**src/rtl/ad9361_sample_packer.sv**
```systemverilog
// ad9361_sample_packer: pairs AD9361 dual-channel strobes into 64-bit words behind a FWFT FIFO.
// Define AD9361_PACKER_OVF_COUNT_EN to get a saturating dropped-word counter on ovf_count.
module ad9361_sample_packer #(
    parameter int FIFO_DEPTH  = 16,
    parameter int MSB_ALIGN   = 0,
    parameter int LEVEL_WIDTH = $clog2(FIFO_DEPTH) + 1
) (
    input  logic                   clk,
    input  logic                   rst,
    input  logic                   en,
    input  logic                   valid_0,
    input  logic [11:0]            data_i0,
    input  logic [11:0]            data_q0,
    input  logic                   valid_1,
    input  logic [11:0]            data_i1,
    input  logic [11:0]            data_q1,
    output logic                   out_valid,
    input  logic                   out_ready,
    output logic [63:0]            out_data,
    output logic [LEVEL_WIDTH-1:0] level,
    output logic                   overflow,
    output logic                   misalign,
    output logic [15:0]            ovf_count
);
    localparam int AW = $clog2(FIFO_DEPTH);

    typedef enum logic {IDLE, HAVE0} state_t;
    state_t state, state_nxt;
    logic [11:0] held_i, held_q;
    logic load0, pack, use_held, mis_set;
    logic pk_valid;
    logic [63:0] pk_data;
    logic [63:0] mem [FIFO_DEPTH];
    logic [AW-1:0] wr_ptr, rd_ptr;
    logic push, pop, full;

    function automatic logic [15:0] widen(input logic [11:0] x);
        return MSB_ALIGN != 0 ? {x, 4'b0} : {{4{x[11]}}, x};
    endfunction

    always_ff @(posedge clk)
        state <= rst ? IDLE : state_nxt;

    always_comb begin
        state_nxt = state;
        load0 = 1'b0;
        pack = 1'b0;
        use_held = 1'b0;
        mis_set = 1'b0;
        if (!en)
            state_nxt = IDLE;
        else if (state == IDLE) begin
            if (valid_0 && valid_1)
                pack = 1'b1;
            else if (valid_0) begin
                load0 = 1'b1;
                state_nxt = HAVE0;
            end else if (valid_1)
                mis_set = 1'b1;
        end else begin
            if (valid_0 && valid_1) begin
                pack = 1'b1;
                mis_set = 1'b1;
                state_nxt = IDLE;
            end else if (valid_1) begin
                pack = 1'b1;
                use_held = 1'b1;
                state_nxt = IDLE;
            end else if (valid_0) begin
                load0 = 1'b1;
                mis_set = 1'b1;
            end
        end
    end

    always_ff @(posedge clk) begin
        if (load0) begin
            held_i <= data_i0;
            held_q <= data_q0;
        end
        pk_data <= {widen(data_q1), widen(data_i1),
                    widen(use_held ? held_q : data_q0), widen(use_held ? held_i : data_i0)};
    end

    always_ff @(posedge clk)
        if (rst) begin
            pk_valid <= 1'b0;
            misalign <= 1'b0;
        end else begin
            pk_valid <= pack;
            misalign <= misalign | mis_set;
        end

    // A full FIFO still accepts a word when the head is popped in the same cycle.
    assign full      = level == LEVEL_WIDTH'(FIFO_DEPTH);
    assign out_valid = level != '0;
    assign pop       = out_valid & out_ready;
    assign push      = pk_valid & (~full | pop);
    assign out_data  = out_valid ? mem[rd_ptr] : '0;

    always_ff @(posedge clk)
        if (push) mem[wr_ptr] <= pk_data;

    always_ff @(posedge clk)
        if (rst) begin
            wr_ptr   <= '0;
            rd_ptr   <= '0;
            level    <= '0;
            overflow <= 1'b0;
        end else begin
            if (push) wr_ptr <= wr_ptr + AW'(1);
            if (pop) rd_ptr <= rd_ptr + AW'(1);
            level <= level + LEVEL_WIDTH'(push) - LEVEL_WIDTH'(pop);
            if (pk_valid && !push) overflow <= 1'b1;
        end

`ifdef AD9361_PACKER_OVF_COUNT_EN
    always_ff @(posedge clk)
        if (rst)
            ovf_count <= '0;
        else if (pk_valid && !push && ovf_count != 16'hFFFF)
            ovf_count <= ovf_count + 16'd1;
`else
    assign ovf_count = 16'h0;
`endif
endmodule

```
**config.mk**
```make
export PLATFORM = asap7
export DESIGN_NAME = ad9361_sample_packer
export DESIGN_NICKNAME = d
export VERILOG_FILES = /design/src/rtl/ad9361_sample_packer.sv
export SDC_FILE = /design/constraint.sdc
export NUM_CORES = 1
export LEC_CHECK = 0
export BUFFER_PORTS_ARGS = -buffer_cell BUFx2_ASAP7_75t_R
export CAP_MARGIN = 20
export CORE_AREA = 1 1 45.4 45.6
export CORNER = TC
export CTS_CLUSTER_SIZE = 28
export DETAILED_ROUTE_END_ITERATION = 8
export DIE_AREA = 0 0 46.4 46.6
export MAX_ROUTING_LAYER = M5
export PLACE_DENSITY_LB_ADDON = 0.25
export RECOVER_POWER = 100
export SLEW_MARGIN = 10
export SYNTH_ARGS = -nofsm -noshare
export SYNTH_HDL_FRONTEND = slang
export SYNTH_SLANG_ARGS = --single-unit
```
**constraint.sdc**
```tcl
# times in ps, capacitances in fF
create_clock -name clk -period 320 [get_ports clk]
set_input_delay 16 -clock clk [delete_from_list [all_inputs] [get_ports clk]]
set_output_delay 16 -clock clk [all_outputs]
set_load 0.5 [all_outputs]
```
; ---- After elaboration in Yosys (flattened, before gate mapping)
; Memories as Yosys holds them, arrays and structs flattened. A register that Yosys moved wholly into a read port is not among the register bits.
; Index checks and enable logic that the tools add are counted.
[word_totals]
memories = 1
mem_bits_rw = 1024
output_inout_bits = 88
input_bits = 54
register_bits = 101
wordCells = 55
[op_classes]
n_eq_ne = 1
addsub = 4
n_reduce_logical = 5
bitwise_logic = 6
mux = 28
[memory_table]
columns = memory, words, word_bits, rd, rd_ports_with_merged_regs, write_ports, line_no
row1 = mem, 16, 64, 1, 1, 1, 33  ; logic [63:0] mem [FIFO_DEPTH];
[op_table]
columns = op, n
row1 = 2-to-1 mux 64 bit, 1
row2 = 2-to-1 mux 12 bit, 2
row3 = 2-to-1 mux 1 bit, 23
row4 = "adder 4 x 1 -> 4 bit, second input constant", 2
row5 = 2-to-1 mux 4 bit, 2
row6 = adder 5 x 1 -> 5 bit, 1
row7 = "equality test 5 bit, second input constant", 1
row8 = nonzero test 5 bit, 1
row9 = subtractor 5 x 1 -> 5 bit, 1
row10 = bitwise AND 1 bit, 2
row11 = logical AND 1 bit, 2
row12 = inverter 1 bit, 2
row13 = OR 1 bit, 2
row14 = OR reduction 2 bit, 1
row15 = zero test 1 bit, 1

; ---- Logic depth before layout (Yosys ltp)
[logic_depth]
depth_word = 6
depth_mapped = 9
ltp_nobuf = 8

; ---- Least setup slack after synthesis
; No wires, ideal clock.
[synth_path]
path_kind = register -> output
startpoint = register with a tool-made name
endpoint = output port out_data[60]
t_required_ps = 304.0
t_arrival_ps = 310.5
path_slack_ps = -6.5
path_buffers = 5
path_stages_with_launch = 10
cell_sequence = DFFHQNx1 BUFx2 BUFx2 BUFx2 BUFx2 NAND2x1 OA211x2 OR3x1 AO33x2 BUFx2
[synth_lines]
columns = item, line_no
row1 = "end, declared", 19  ; output logic [63:0] out_data,

==> run summary <==
Setup violations remaining at the end of the flow were counted as 787. The share of the synthesized area in the top cell type came out at 0.428. The worst-case IR drop observed on VDD is roughly 6000 µV.

Detailed placement finished with a half-perimeter wire length of roughly 10 mm. The run finished, with violations left. The number of buffers added by the clock tree synthesis step is 50. For the worst-skew pair, the clock arrives at the later sink with an insertion delay of between 90 and 100 ps. Derived from the worst setup path, the maximum achievable clock frequency is between 2000 and 2500 MHz. Dividing total power by cell area gives a power density of about 14,000 mW/mm². The number of violations reported at the end of detailed-routing iteration 0 is a little under 900. The maximum number of pins on one net before global-route repair is 93.

The average detailed-routed wire length per instance is approximately 3.3 µm. By instance count, the leading cell after synthesis is DFFHQNx1. Of the available clock period, the critical path in the final layout requires 1.37.

The hold violation total from the final report is 0. The placeable core region came out at between 0.0015 and 0.002 mm². The final reports fail on negative setup slack.

Relative to the synthesized area, the layout overhead comes to 14.6%. The per-cell via count in the routed design is 8.25. The number of global-route vias before repair is about 38,000. Setup total negative slack on the finished layout was measured at -18,451 ps. The instance area after placement is around 600 µm². The synthesis-stage register bit count came out at 861. The clock-pin transition on the worst setup and hold timing paths is approximately 17 ps. The number of search-and-repair iterations in the first detailed-routing pass is 4. In the post-route analysis, the smallest setup slack over all paths is -120 ps. The worst setup path is captured at an output pin.

The number of non-filler instances in the completed layout came out at roughly 5,300. By startpoint and endpoint, the worst setup path is classified as reg2out. OpenSTA, run right after detailed placement, puts the worst setup slack at -9.49 ps. The DRC violation count after routing came out at 0. Row generation in the floorplan step produced about 160 rows. The y dimension of the die came out at roughly 47 µm.

At the end of routability-driven placement, the weighted congestion stood at approximately 0.6. The total routed wire length on the M2 layer came out at 7.56 mm. The sequential-to-total area share from yosys stat is 0.428. Ranked by total cell area, the synthesized netlist is headed by DFFHQNx1, AOI21x1, AND3x1.

The critical-path maximum fanout came out at 47. The total power consumption of the routed design came out at between 9 and 10 mW. The post-synthesis cell area is 587 µm². The area enclosed by the die boundary came out at roughly 0.0022 mm². Synthesis instantiated 30 different standard cells from the library. At the pin with the least slew margin, the transition time is between 200 and 250 ps. The family with the most delay on the worst path is compound AO/OA/AOI/OAI gates. The data required time of the worst path came out at roughly 300 ps. The count of buffers added on input and output ports is about 130. The commonest cells after synthesis are DFFHQNx1, AOI21x1, AND3x1, BUFx2, INVx1.

The critical path's largest stage delay came out at 85 ps. For this run, the number of Yosys warnings is 1. The most repeated library cell on the critical path is BUFx12f. The count of antenna diodes in the layout is 0. The path class of the tightest hold or removal check is in2reg. Setup repair after global routing could not meet its margin everywhere. The count of placed standard cells including taps is about 4,800. In this run the tightest slew margin relative to its limit is 0.289. The floorplan step set the die width to 46.4 µm. The clock period minus final worst setup slack is roughly 440 ps. The routed length on M4 came out at roughly 1.2 mm. Among all flip-flop cells after synthesis, the most frequent one is DFFHQNx1. The number of levels the H-tree was split into is 2.

Wires add up to about 17 mm. Together, buffers and inverters on the worst path number 3. The deepest clock path buffer count came out at 3. The average footprint of a synthesized cell is 0.130 µm².

The number of max-cap violations came out at 0. TritonCTS built the clock tree. The worst setup slack for register-to-register paths is -48 ps.

The global-route wire length before repair came out at approximately 24 mm. The total leakage power is between 700 and 800 nW. The I/O pin count came out at approximately 140.

The M3 wire length is 8.42 mm. The via count came out at approximately 44,000. The final net count is approximately 4,900. The library cell contributing the largest single delay on the critical path is DFFHQNx3.

For the final database, setup skew stands at 12.8 ps. The initial core utilization came out at 0.299. The number of pins with negative max-slew slack in the final report is 0. The post-route cell area came out at 673 µm². The worst setup path is launched from a register. The global-route usage over all layers came out at 0.119. The fraction of layout instances using a drive strength above 1 came out at 0.294. Summed over all instances, the cell type with the most area after synthesis is DFFHQNx1. The total clock sinks came out at about 860. Walking the worst path, the cells encountered are BUFx12f > BUFx12f > OA211x2 > OR3x1 > AO33x2 > BUFx3. The remaining global-route overflow came out at 0.

Data arrives at the worst endpoint at about 420 ps. The fraction of synthesis flops using an asynchronous set or reset pin came out at 0. The cell sitting at the root of the clock tree is a BUFx16f.

The detail route stage leaves a number of antenna-violating nets equal to 0. The number of instances in the synthesized netlist came out at 4,515.
[worst paths after layout]
path	cells past startpoint	endpoint	start
min reg2reg	1	mem[7][8]$_DFFE_PP_	mem[7][8]$_DFFE_PP_
min	6	pk_data[48]$_DFF_P_	data_q1[0]
max reg2reg	9	mem[0][15]$_DFFE_PP_	level[3]$_SDFF_PP0_
max	6	out_data[26]	register
[cells in the final DEF, fill, tap and decap left out, drive strengths merged]
master   netlist  layout
DFFHQN       861     861
BUF          504     840
AOI21        771     771
AND3         682     682
INV          406     413
NAND2        405     405
OA211        388     388
OR3          199     199
OA21          98      98
NOR2          55      55
AO21          53      53
AO33          48      48
TIELO          1      16
AND2          13      13
AOI211         8       8
CKINVDC        0       7
OAI21          5       5
OR2            4       4
OR4            3       3
XNOR2          3       3
XOR2           2       2
AND5           1       1
AND4           1       1
OR5            1       1
AO211          1       1
NOR3           1       1
FA             1       1
[power breakdown]
| group | internal [mW] | switching [mW] | total, mW |
|---|---|---|---|
| combinational | 1.62 | 1.23 | 2.84 |
| sequential | 3.37 | 0.154 | 3.52 |
| clock | 1.95 | 1.25 | 3.21 |
| total | 6.93 | 2.63 | 9.57 |
[flip-flops by register name, indices dropped and copies added (netlist names), named ones only]
| name | cells |
|---|---|
| rd_ptr | 4 |
| wr_ptr | 4 |
| state | 1 |
| overflow | 1 |
| pk_valid | 1 |
| level | 5 |
| mem | 768 |
| held_i | 12 |
| misalign | 1 |
| pk_data | 48 |
| held_q | 12 |
[per-layer routing]
metal,vias up,GRT usage,share of wire
M4,196,0.0158,0.071
M3,2105,0.184,0.48
M7,-,-,0
M1,16100,-,-
M6,0,-,0
M2,25200,0.231,0.43
M5,0,0.0105,0.014
[worst min-delay path, cell delays in order]
cell	delay (ps)
BUFx2	15
BUFx2	17
BUFx2	17
BUFx2	18
BUFx2	18
BUFx2	20
[metrics by stage]
step	hold slack (ps)	utilization
after CTS	0.641	0.337
after detailed placement	21.7	0.308
after global routing	7.38	0.343
final	15.8	0.343
after global placement	21.6	0.308
after floorplan	5.39	-
[cell type report]
type | count | area [µm²]
sequential | 861 | 251
tie | 16 | 0.700
clock inverter | 14 | 2.73
clock buffer | 79 | 27.7
inverter | 406 | 18.1
timing repair buffer | 761 | 79.8
fill | 8968 | 1290
tap | 411 | 12.0
multi-input combinational | 2743 | 281
[cell families after synthesis]
logic type,share of synthesized area
xor gates and xnor gates,0.00137
buffers and inverters,0.0957
DFF,0.428
AOI/OAI and AO/OA,0.271
and+or+nand+nor,0.204
other,0.0000745
adders and majority gates,0.000348
[timing repair]
action | 4_1_cts | 5_1_grt
hold buffers | 318 | 0
setup endpoints to repair | 64 | 510
pin swaps | 36 | 57
hold endpoints to repair | 90 | 0
setup buffers | 3 | 32
cloned | 0 | 19
gates resized for setup | 42 | 103
Note: power is estimated with default switching activity, not from simulation.
